File: src/rtl/spi_aes_slave_if.sv
// spi_aes_slave_if
// Slave-side serial front end for one AES node. Collects an MSB-first
// {message,key} frame on mosi while cs_n is low, hands it to the AES core
// with a start/done handshake and returns the core result MSB-first on
// miso. data_done is high for exactly MSG_W cycles while miso is valid.
module spi_aes_slave_if #(
  parameter int MSG_W = 128,
  parameter int KEY_W = 256
) (
  input  logic             in_clk,
  input  logic             rst,
  input  logic             cs_n,
  input  logic             mosi,
  output logic             miso,
  output logic             data_done,
  output logic             core_start,
  output logic [MSG_W-1:0] core_msg,
  output logic [KEY_W-1:0] core_key,
  input  logic             core_done,
  input  logic [MSG_W-1:0] core_result,
  output logic             busy,
  output logic             rx_err
);

  localparam int FRM_W = MSG_W + KEY_W;
  localparam int CNT_W = $clog2(FRM_W + 1);

  localparam logic [2:0] S_IDLE  = 3'd0;
  localparam logic [2:0] S_RX    = 3'd1;
  localparam logic [2:0] S_START = 3'd2;
  localparam logic [2:0] S_WAIT  = 3'd3;
  localparam logic [2:0] S_TX    = 3'd4;

  localparam logic [CNT_W-1:0] CNT_ZERO = {CNT_W{1'b0}};
  localparam logic [CNT_W-1:0] CNT_ONE  = {{(CNT_W-1){1'b0}}, 1'b1};
  // Count value at which the current RX edge samples the final frame bit.
  localparam logic [CNT_W-1:0] RX_LAST  = CNT_W'(FRM_W - 1);
  // Count value once all MSG_W result bits have been driven.
  localparam logic [CNT_W-1:0] TX_LAST  = CNT_W'(MSG_W);

  logic [2:0]       state_r;
  logic [2:0]       state_s;
  logic [CNT_W-1:0] cnt_r;
  logic             armed_r;
  // Only FRM_W-1 bits are stored: the final bit comes straight from mosi.
  logic [FRM_W-2:0] rx_sreg_r;
  logic [FRM_W-1:0] rx_shift_s;
  logic [MSG_W-1:0] tx_sreg_r;
  logic             miso_r;
  logic             data_done_r;
  logic             core_start_r;
  logic [MSG_W-1:0] core_msg_r;
  logic [KEY_W-1:0] core_key_r;
  logic             busy_r;
  logic             rx_err_r;

  logic             frame_begin_s;
  logic             rx_abort_s;
  logic             rx_bit_s;
  logic             rx_last_s;
  logic             result_take_s;
  logic             tx_end_s;
  logic             tx_bit_s;

  // Decode the per-edge events that drive every register below.
  always_comb begin
    frame_begin_s = 1'b0;
    rx_abort_s    = 1'b0;
    rx_bit_s      = 1'b0;
    rx_last_s     = 1'b0;
    result_take_s = 1'b0;
    tx_end_s      = 1'b0;
    tx_bit_s      = 1'b0;
    rx_shift_s    = {rx_sreg_r, mosi};
    case (state_r)
      S_IDLE: begin
        if (!cs_n && armed_r) begin
          frame_begin_s = 1'b1;
        end else begin
          frame_begin_s = 1'b0;
        end
      end
      S_RX: begin
        if (cs_n) begin
          rx_abort_s = 1'b1;
        end else if (cnt_r == RX_LAST) begin
          rx_last_s = 1'b1;
        end else begin
          rx_bit_s = 1'b1;
        end
      end
      S_WAIT: begin
        if (core_done) begin
          result_take_s = 1'b1;
        end else begin
          result_take_s = 1'b0;
        end
      end
      S_TX: begin
        if (cnt_r == TX_LAST) begin
          tx_end_s = 1'b1;
        end else begin
          tx_bit_s = 1'b1;
        end
      end
      default: begin
        frame_begin_s = 1'b0;
      end
    endcase
  end

  // Next-state selection for the transfer FSM.
  always_comb begin
    state_s = state_r;
    case (state_r)
      S_IDLE: begin
        if (frame_begin_s) begin
          state_s = S_RX;
        end else begin
          state_s = S_IDLE;
        end
      end
      S_RX: begin
        if (rx_abort_s) begin
          state_s = S_IDLE;
        end else if (rx_last_s) begin
          state_s = S_START;
        end else begin
          state_s = S_RX;
        end
      end
      S_START: begin
        state_s = S_WAIT;
      end
      S_WAIT: begin
        if (result_take_s) begin
          state_s = S_TX;
        end else begin
          state_s = S_WAIT;
        end
      end
      S_TX: begin
        if (tx_end_s) begin
          state_s = S_IDLE;
        end else begin
          state_s = S_TX;
        end
      end
      default: begin
        state_s = S_IDLE;
      end
    endcase
  end

  // FSM state register.
  always_ff @(posedge in_clk or negedge rst) begin
    if (!rst) begin
      state_r <= S_IDLE;
    end else begin
      state_r <= state_s;
    end
  end

  // Arm flag: a frame may start only after cs_n has been seen high in IDLE,
  // so a chip select left low from the previous frame cannot restart one.
  always_ff @(posedge in_clk or negedge rst) begin
    if (!rst) begin
      armed_r <= 1'b0;
    end else if (state_r == S_IDLE) begin
      if (cs_n) begin
        armed_r <= 1'b1;
      end else if (frame_begin_s) begin
        armed_r <= 1'b0;
      end
    end else if (rx_abort_s) begin
      armed_r <= 1'b1;
    end
  end

  // Shared bit counter: frame bits sampled in RX, result bits driven in TX.
  always_ff @(posedge in_clk or negedge rst) begin
    if (!rst) begin
      cnt_r <= CNT_ZERO;
    end else if (frame_begin_s || result_take_s) begin
      cnt_r <= CNT_ONE;
    end else if (rx_bit_s || tx_bit_s) begin
      cnt_r <= cnt_r + CNT_ONE;
    end else if (rx_abort_s || rx_last_s || tx_end_s) begin
      cnt_r <= CNT_ZERO;
    end
  end

  // Receive shift register; a new frame starts from a clean register.
  always_ff @(posedge in_clk or negedge rst) begin
    if (!rst) begin
      rx_sreg_r <= {(FRM_W-1){1'b0}};
    end else if (frame_begin_s) begin
      rx_sreg_r <= {{(FRM_W-2){1'b0}}, mosi};
    end else if (rx_bit_s) begin
      rx_sreg_r <= rx_shift_s[FRM_W-2:0];
    end else if (rx_abort_s) begin
      rx_sreg_r <= {(FRM_W-1){1'b0}};
    end
  end

  // Core operands load on the edge that samples the final frame bit and then
  // stay put until the next complete frame.
  always_ff @(posedge in_clk or negedge rst) begin
    if (!rst) begin
      core_msg_r <= {MSG_W{1'b0}};
      core_key_r <= {KEY_W{1'b0}};
    end else if (rx_last_s) begin
      core_msg_r <= rx_shift_s[FRM_W-1:KEY_W];
      core_key_r <= rx_shift_s[KEY_W-1:0];
    end
  end

  // One-cycle start pulse covering exactly the START state.
  always_ff @(posedge in_clk or negedge rst) begin
    if (!rst) begin
      core_start_r <= 1'b0;
    end else begin
      core_start_r <= rx_last_s;
    end
  end

  // Result serialiser: MSB goes out on the capture edge, the rest follow.
  always_ff @(posedge in_clk or negedge rst) begin
    if (!rst) begin
      tx_sreg_r   <= {MSG_W{1'b0}};
      miso_r      <= 1'b0;
      data_done_r <= 1'b0;
    end else if (result_take_s) begin
      tx_sreg_r   <= {core_result[MSG_W-2:0], 1'b0};
      miso_r      <= core_result[MSG_W-1];
      data_done_r <= 1'b1;
    end else if (tx_bit_s) begin
      tx_sreg_r   <= {tx_sreg_r[MSG_W-2:0], 1'b0};
      miso_r      <= tx_sreg_r[MSG_W-1];
      data_done_r <= 1'b1;
    end else if (tx_end_s) begin
      tx_sreg_r   <= {MSG_W{1'b0}};
      miso_r      <= 1'b0;
      data_done_r <= 1'b0;
    end
  end

  // Status outputs: busy follows the next state, rx_err flags an aborted frame.
  always_ff @(posedge in_clk or negedge rst) begin
    if (!rst) begin
      busy_r   <= 1'b0;
      rx_err_r <= 1'b0;
    end else begin
      busy_r   <= (state_s != S_IDLE);
      rx_err_r <= rx_abort_s;
    end
  end

  assign miso       = miso_r;
  assign data_done  = data_done_r;
  assign core_start = core_start_r;
  assign core_msg   = core_msg_r;
  assign core_key   = core_key_r;
  assign busy       = busy_r;
  assign rx_err     = rx_err_r;

endmodule
File: config.mk
export PLATFORM = ihp-sg13g2
export DESIGN_NAME = spi_aes_slave_if
export DESIGN_NICKNAME = d
export VERILOG_FILES = /design/src/rtl/spi_aes_slave_if.sv
export SDC_FILE = /design/constraint.sdc
export NUM_CORES = 1
export LEC_CHECK = 0
export BUFFER_PORTS_ARGS = -buffer_cell sg13g2_buf_2
export CAP_MARGIN = 20
export CORE_MARGIN = 20
export CORE_UTILIZATION = 35
export DETAILED_ROUTE_END_ITERATION = 10
export PLACE_DENSITY = 0.59
export SYNTH_ARGS = -nofsm -noshare
export SYNTH_HDL_FRONTEND = slang
export SYNTH_SLANG_ARGS = --single-unit
File: constraint.sdc
create_clock -name in_clk -period 2 [get_ports in_clk]
set_input_delay 0.2 -clock in_clk [delete_from_list [all_inputs] [get_ports in_clk]]
set_output_delay 0.2 -clock in_clk [all_outputs]
set_load 0.05 [all_outputs]
# After elaboration in Yosys (flattened, before gate mapping)
# Index checks and enable logic that the tools add are counted.
# word_totals
ff_bits	913
in_bits	133
output_inout_bits	389
wordCells	73
# op_classes
n_addsub	1
n_eq_ne	7
muxes	40
reduce_logical	13
# op_table
op	count
2-to-1 mux 383 bit	3
2-to-1 mux 128 bit	3
2-to-1 mux 9 bit	3
2-to-1 mux 1 bit	26
case mux 3 bit (5 select lines)	1
nonzero test 3 bit	4
adder 9 x 1 -> 9 bit, second input constant	1
== test 9 x 8 -> 1 bit, second input constant	1
== test 9 bit, second input constant	1
== test 3 x 2 -> 1 bit, second input constant	2
2-to-1 mux 3 bit	2
logical OR 1 bit	4
2-to-1 mux 2 bit	2
== test 3 x 1 -> 1 bit, second input constant	1
== test 3 bit, second input constant	1
logical NOT 3 bit	1
inequality test 3 bit, second input constant	1
AND reduction 2 bit	1
nonzero test 2 bit	1
logical AND 1 bit	1
logical NOT 1 bit	1

# Logic depth before layout (Yosys ltp)
# Gate-level depths: netlist of run 1.
# depth
depth_word	9
ltp_mapped	12
ltp_nobuf	5

# Worst setup path after synthesis of run 1
# No wires, ideal clock.
# synth_timing
kind	register to register
from	register cnt_r[2]
to	register core_msg_r[100] (netlist: core_msg[100])
setup_time_ns	0.121
t_arrival_ns	1.247
t_required_ns	1.879
setup_slack_ns	0.632
path_stages_with_launch	12
path_buffers	7
synth_period_minus_slack_ns	1.368
path_cell_list	dfrbpq_1 -> buf_8 -> and4_1 -> buf_8 -> and4_1 -> buf_4 -> nand2_2 -> buf_4 -> buf_16 -> buf_16 -> buf_16 -> mux2_1
# synth_via
elab_chain_len	4
# synth_lines
item	line_no	rtl
start, declared	43	logic [CNT_W-1:0] cnt_r;
start signal, assigned	187	cnt_r <= cnt_r + CNT_ONE;
== test 9 bit	86	end else if (cnt_r == RX_LAST) begin
2-to-1 mux 1 bit	86	
2-to-1 mux 1 bit	84	if (cs_n) begin
2-to-1 mux 1 bit	75	case (state_r)
end signal, assigned	210	core_msg_r <= {MSG_W{1'b0}};
end signal, assigned	213	core_msg_r <= rx_shift_s[FRM_W-1:KEY_W];
end, declared	52	logic [MSG_W-1:0] core_msg_r;
# Every way passes these cells.
# A chain may end at the register's enable or synchronous reset.

# Final worst setup path of run 1
# layout_timing
from	register cnt_r[1]
to	register rx_sreg_r[253]
# layout_via
elab_chain_len	6
elab_cells_between_ends	7
cone_classes	eq/ne: 1; mux: 5; reduce/logical: 1
# layout_lines
item	line_no	rtl
== test 9 bit *	86	
2-to-1 mux 1 bit *	86	
2-to-1 mux 1 bit *	84	
2-to-1 mux 1 bit *	75	
2-to-1 mux 383 bit	199	end else if (rx_bit_s) begin
2-to-1 mux 383 bit	197	end else if (frame_begin_s) begin
end signal, assigned	196	rx_sreg_r <= {(FRM_W-1){1'b0}};
end signal, assigned	198	rx_sreg_r <= {{(FRM_W-2){1'b0}}, mosi};
end signal, assigned	200	rx_sreg_r <= rx_shift_s[FRM_W-2:0];
end, declared	46	logic [FRM_W-2:0] rx_sreg_r;
# Mark *: on every way between the ends. The rest lies on a longest branch, timed or not.

==> summary.md, run 1 <==
| Metric | Value |
|---|---|
| Yosys top cell area share | 0.664 |
| Pint | 36.6 mW |
| Synth Flop Type | dfrbpq_1 |
| Data required, critical path | 2.26 ns |
| Fill count | 11100 |
| Sw frac | 0.145 |
| Register area | 44700 sq um |
| Final setup fails | 0 |
| GRT Util Overall | 0.0765 |
| Largest net degree at the start of global routing | 17 |
| Die Y | 479 microns |
| Clock latency on the worst-skew pair | 0.43 ns |
| #FFs+latches synth | 912 |
| Initial DRC Count | 1219 |
| Max cap viols | 0 |
| Largest family of logic cells by synthesized area | compound AO/OA/AOI/OAI gates |
| RD Place Congestion | 0.549 |
| Sequential fraction of the synthesis area | 0.664 |
| Starting Density | 0.353 |
| Leakage power | 7370 nW |
| Cell count after synthesis | 3436 |
| Sequential Power Share | 0.548 |
| Clock power share | 0.438 |
| Share of post-route cells with drive strength above 1 | 0.164 |
| TritonRoute pass-1 iters | 5 |
| RR Startpoint | cnt_r[1] |
| CTS clk-pin slew, worst paths | 0.03 ns |
| Metal4 routed wirelength | 3.26 mm |
| Outcome | finished with violations |
| Minimum clock period after layout | 1.67 ns |
| Core outline area | 191000 sq um |
| P&R area growth vs syn | 22.5% |
| Tapcells | 0 |
| Endpoints failing hold | 0 |
| Yosys warnings | 1 |
| Vias in the first global route | 28700 |
| Hold EP | state_r[1] |
| CTS tree | done |
| Via count | 27000 |
| Area share of xor/xnor cells in the synthesized design | 0.000431 |
| Worst slew margin | 0.773 |
| Total die area | 229000 sq um |
| Longest Clk Path Bufs | 4 |
| Critical Path Fanout Max | 8 |
| IO Pins | 522 |
| Setup crit start kind | flop |
| Cell taking the most area after synthesis | dfrbpq_1 |
| CTS resizes | 0 |
| Port-buffer cells | 521 |
| Initial antenna violation count | 0 |
| Pwr/cell area | 519 nW/um^2 |
| Hold WS | 0.159 ns |
| Site Rows | 115 |
| Fin crit share | 0.837 |
| Number of diodes | 0 |
| Setup Buffers After CTS | 0 |
| Post-Synthesis Cell Area | 67300 sq um |
| Worst R2R Setup Slack | 0.33 ns |
| First-pass GRT wire length | 208 mm |
| HP Class | input port to flop |
| Sw Pwr | 6.21 mW |
| Failing checks | fanout limit |
| Setup WS pre-CTS | 0.279 ns |
| Vias per cell | 5.90 |
| Avg Inst Size Synth | 19.6 sq um |
| Critical path type | flop to flop |
| Worst-Margin Slew | 0.569 ns |
| Clk_skew | 0.0353 ns |
| RSZ-0062 raised after global routing | no |
| Reg2Reg Capture Point | rx_sreg_r[253] |
| Final Max Slew Viols | 0 |
| Routed length on Metal3 | 61.5 mm |
| Combinational group share of total power | 0.014 |
| # DRC | 0 |
| FF-to-FF path depth | 7 |
| Synth unique cells | 28 |
| Final net count | 4689 |
| Hold_buf cts | 130 |
| Cell with the most instances after synthesis | dfrbpq_1 |
| Half-perimeter wire length of the detailed placement result | 105 mm |
| CTS root buffer | buf_16 |
| Syn Nets | 3569 |
| Commonest cells post-synth | dfrbpq_1 (912), o21ai_1 (813), nand2_1 (681), inv_1 (473), a22oi_1 (130) |
| Hold Path Cell Cnt | 3 |
| Global route overflow | 0 |
| Routed len/inst | 30.3 microns |
| CTS HTree Levels | 5 |
| Worst setup EP type | flop |
| Maximum VDD drop | 6820 uV |
| Simple-gate share of the synthesized area | 0.0859 |
| Finished Core Util | 0.433 |
| Worst Setup Slack, final | 0.327 ns |
| Cts bufs inserted | 163 |
| Total negative slack | 0 ns |
| Die width | 479 microns |
| Remaining antenna violation count after routing | 0 |
| Multi-input gate area | 16200 sq um |
| Max-fanout violation count | 1 |
| Hold Startpoint | core_done |
| Aggregate routed wire length | 138 mm |
| Most area-consuming cells after synthesis | dfrbpq_1 (66%), o21ai_1 (11%), nand2_1 (7.3%), inv_1 (3.8%), buf_4 (2.5%) |
| Compound-Gate Fraction of Synth Area | 0.141 |
| WP data arrival | 1.93 ns |
| CTS Sinks | 912 |
| FMAX | 598 MHz |
| WL Metal2 | 73.7 mm |
| Multiplexer share of the synthesized area | 0.0132 |
==> power by group through the flow <==
| stage | logic (mW) | registers, mW | clock network (mW) |
|---|---|---|---|
| floorplan | 0.00134 | 23.7 | 0 |
| global placement | 0.438 | 23.6 | 0 |
| detailed placement | 0.439 | 23.6 | 0 |
| CTS | 0.602 | 23.5 | 18.9 |
| global route | 0.646 | 23.5 | 19.6 |
| finish | 0.597 | 23.5 | 18.7 |
==> routing by layer <==
layer | global-route usage | share of wire
Metal3 | 0.122 | 0.44
Metal5 | 0 | 0
Metal2 | 0.188 | 0.53
Metal4 | 0.00243 | 0.024
==> worst max-delay path: stages, from the launching register on <==
cell	delay (ns)
dfrbpq_1	0.23
and4_1	0.25
and4_1	0.26
a21oi_2	0.15
buf_4	0.15
buf_1	0.16
buf_1	0.19
o21ai_1	0.14
==> flip-flops by register name, summed over array words and instances (netlist names) <==
signal,cells
core_start,1
core_key,256
cnt_r,9
state_r,3
data_done,1
miso,1
rx_sreg_r,383
busy,1
rx_err,1
tx_sreg_r,127
core_msg,128
armed_r,1
==> logic make-up (layout without fill, tap and decap cells) <==
logic type / after synthesis / after routing
xor gates and xnor gates: 2 / 2
muxes: 49 / 49
and+or+nand+nor: 771 / 771
DFF: 912 / 912
buffers and inverters: 703 / 1835
AOI/OAI and AO/OA: 999 / 999
==> through the flow <==
step	cell area [sq um]	total power, mW	cells
floorplan	67300	23.7	3436
global placement	72400	24.1	4260
detailed placement	72400	24.1	4261
CTS	82500	43.0	4568
global route	82500	43.7	4568
finish	82500	42.8	4568
==> worst max path at each step <==
stage | from | endpoint | slack [ns] | depth (start not counted)
4_1_cts | cnt_r[1] | rx_sreg_r[256] | 0.22 | 7
2_1_floorplan | cnt_r[2] | core_msg[100] | 0.63 | 11
6_report | cnt_r[1] | rx_sreg_r[253] | 0.33 | 7
5_1_grt | cnt_r[1] | rx_sreg_r[343] | 0.10 | 8
3_5_place_dp | cnt_r[1] | rx_sreg_r[256] | 0.28 | 7
3_3_place_gp | cnt_r[1] | rx_sreg_r[276] | 0.30 | 7
==> final cells by class <==
cell class	count	area share
timing repair buffer	1185	0.134
inverter	473	0.0312
clock buffer	177	0.0973
multi-input combinational	1821	0.196
sequential	912	0.541
==> layout by cell type, fill, tap and decap left out, types with 7 or more instances in the layout <==
cell,instances
a22oi_1,130
dlygate4sd3_1,130
nand2_1,681
nor2_1,7
nor3_1,7
buf_8,12
dfrbpq_1,912
buf_4,7
buf_1,484
buf_16,177
o21ai_1,813
buf_2,552
a21o_1,52
mux2_1,49
inv_1,473
nor2b_1,50
Note: power is estimated with default switching activity, not from simulation.
==> run 2, diff against run 1 <==
clock period = 1.7 ns   (was 2 ns; I/O delays follow)
==> summary.md, run 2 (same netlist as run 1, synthesis figures left out) <==
| Metric | Value |
|---|---|
| Reg2Reg Capture Point | tx_sreg_r[18] |
| Critical Path Fanout Max | 8 (unchanged) |
| Tapcells | 0 (unchanged) |
| CTS Sinks | 912 (unchanged) |
| CTS HTree Levels | 5 (unchanged) |
| Core outline area | 191000 sq um (unchanged) |
| CTS tree | done |
| Max-fanout violation count | 1 (unchanged) |
| Final Max Slew Viols | 0 (unchanged) |
| Most common cell after layout, fill and taps aside | dfrbpq_1 |
| Clock latency on the worst-skew pair | 0.48 ns (+0.05 ns) |
| Worst setup EP type | flop |
| Failing checks | fanout limit |
| CP max stage delay | 0.25 ns (about the same) |
| Minimum clock period after layout | 1.55 ns (-0.123 ns) |
| TritonRoute pass-1 iters | 5 (unchanged) |
| Fin crit share | 0.912 (+0.0752) |
| Hold Path Cell Cnt | 2 (-1) |
| RD Place Congestion | 0.548 (-0.27%) |
| Vias in the first global route | 28800 (+0.31%) |
| Aggregate routed wire length | 149 mm (+7.5%) |
| Die Y | 479 microns (unchanged) |
| Worst path bufs/invs | 3 (unchanged) |
| Setup crit start kind | flop |
| Worst Setup Slack, final | 0.150 ns (-0.177 ns) |
| Maximum VDD drop | 11100 uV (+63%) |
| Port-buffer cells | 521 (unchanged) |
| Starting Density | 0.353 (unchanged) |
| Site Rows | 115 (unchanged) |
| Via count | 28500 (+5.7%) |
| IO Pins | 522 (unchanged) |
| CTS clk-pin slew, worst paths | 0.03 ns (about the same) |
| Outcome | finished with violations |
| Setup WS pre-CTS | -0.0454 ns (-0.325 ns) |
| Worst slew margin | 0.886 (+0.113) |
| Initial DRC Count | 1653 (+36%) |
| Vias per cell | 6.01 (+1.8%) |
| FF-to-FF path depth | 7 (unchanged) |
| HP Class | flop to flop |
| Critical path type | flop to flop |
| CTS root buffer | buf_16 |
| Cts bufs inserted | 163 (unchanged) |
| Hold EP | rx_sreg_r[124] |
| Longest Clk Path Bufs | 4 (unchanged) |
| Endpoints failing hold | 0 (unchanged) |
| Total negative slack | 0 ns (unchanged) |
| Clk_skew | 0.0769 ns (+0.0417 ns) |
| Die width | 479 microns (unchanged) |
| FMAX | 645 MHz (+7.9%) |
| RR Startpoint | state_r[1] |
| Routed len/inst | 31.4 microns (+3.6%) |
| Placed cell area | 73500 sq um (+1.5%) |
| Final net count | 4863 (+3.7%) |
| Number of diodes | 0 (unchanged) |
| Worst-Margin Slew | 0.285 ns (-0.284 ns) |
| First-pass GRT wire length | 210 mm (+0.74%) |
| Data required, critical path | 2.02 ns (-0.24 ns) |
| Leakage power | 7240 nW (-1.8%) |
| Worst R2R Setup Slack | 0.15 ns (-0.18 ns) |
| Biggest register | rx_sreg_r |
| Commonest cells after routing, fill and taps aside | dfrbpq_1 (908), o21ai_1 (813), nand2_1 (680) |
| Largest net degree at the start of global routing | 17 (unchanged) |
| Total die area | 229000 sq um (unchanged) |
| Half-perimeter wire length of the detailed placement result | 106 mm (+0.54%) |
| Final Instance Area | 86300 sq um (+4.6%) |
| Initial antenna violation count | 1 (+1) |
| Hold Startpoint | rx_sreg_r[123] |
| P&R area growth vs syn | 28.1% |
| Slowest cell on the critical path | dfrbpq_1 |
| Global route overflow | 0 (unchanged) |
| Max reg flops | 383 (unchanged) |
| Finished Core Util | 0.453 (+0.0198) |
| Delay-heaviest family, CP | buffers and inverters |
| Max cap viols | 0 (unchanged) |
| Share of post-route cells with drive strength above 1 | 0.192 (+0.0277) |
| Remaining antenna violation count after routing | 0 (unchanged) |
| GRT Util Overall | 0.0773 (+0.000825) |
| Final setup fails | 0 (unchanged) |
| # DRC | 0 (unchanged) |
| Ordered list of cells on the worst path | nor2b_1 -> nor2b_1 -> buf_2 -> buf_1 -> buf_1 -> a22oi_1 -> o21ai_1 |
| WP data arrival | 1.87 ns (-0.06 ns) |
| Total Power | 50.7 mW (+18%) |
| RSZ-0062 raised after global routing | yes |
| Pwr/cell area | 587 nW/um^2 (+13%) |
-- run 2: changes by cell type in the layout (fill, tap and decap cells not counted), sizes merged --
cell,change
buf,+45
dlygate4sd3,+129
-- run 2: metrics by stage --
step | hold slack (ns) | std cells
floorplan | 0.262 | 3436
global placement | 0.266 | 4290
detailed placement | 0.270 | 4291
CTS | 0.0381 | 4598
global route | 0.00998 | 4742
finish | 0.213 | 4742
-- run 2: report_power, final --
part / switching [mW] / internal, mW / total [mW]
clock network: 6.98 / 15.1 / 22.1
registers: 0 / 27.6 / 27.6
logic: 0.442 / 0.478 / 0.921
total: 7.43 / 43.2 / 50.7
-- run 2: worst register-to-register path: stages (launching register included) --
cell and delay, ns:
dfrbpq_1 0.25, nor2b_1 0.18, nor2b_1 0.16, buf_2 0.19, buf_1 0.22, buf_1 0.21
a22oi_1 0.13, o21ai_1 0.08
-- run 2: timing repair --
item                                   4_1_cts  5_1_grt
setup endpoints to repair                   35      499
setup buffers                                0       15
endpoints found under the hold margin      132      219
pin swaps                                    0       13
hold buffers                               130      129
resized for setup                            1       74
-- run 2: worst max path at each step --
stage                from             end  slack [ns]  depth (start not counted)
6_report       state_r[1]   tx_sreg_r[18]        0.15                          7
5_1_grt          cnt_r[3]   core_key[200]       -0.07                          8
4_1_cts          cnt_r[4]  tx_sreg_r[117]        0.05                          7
3_5_place_dp     cnt_r[4]   tx_sreg_r[73]       -0.05                          7
3_3_place_gp     cnt_r[4]   rx_sreg_r[99]        0.18                          7
2_1_floorplan    cnt_r[2]   core_msg[100]        0.33                         11
-- run 2: metal layers --
metal	wire length [microns]	up-vias	GRT usage
Metal1	-	14500	-
Metal2	76800	13100	0.188
Metal3	63700	804	0.124
Metal4	8360	10	0.00272
Metal5	23	-	0
-- run 2: area by class of cell --
class / instances / area [sq um]
fill: 10700 / 104000
sequential: 912 / 44700
multi-input combinational: 1821 / 16200
timing repair buffer: 1359 / 14800
clock buffer: 177 / 8030
inverter: 473 / 2570
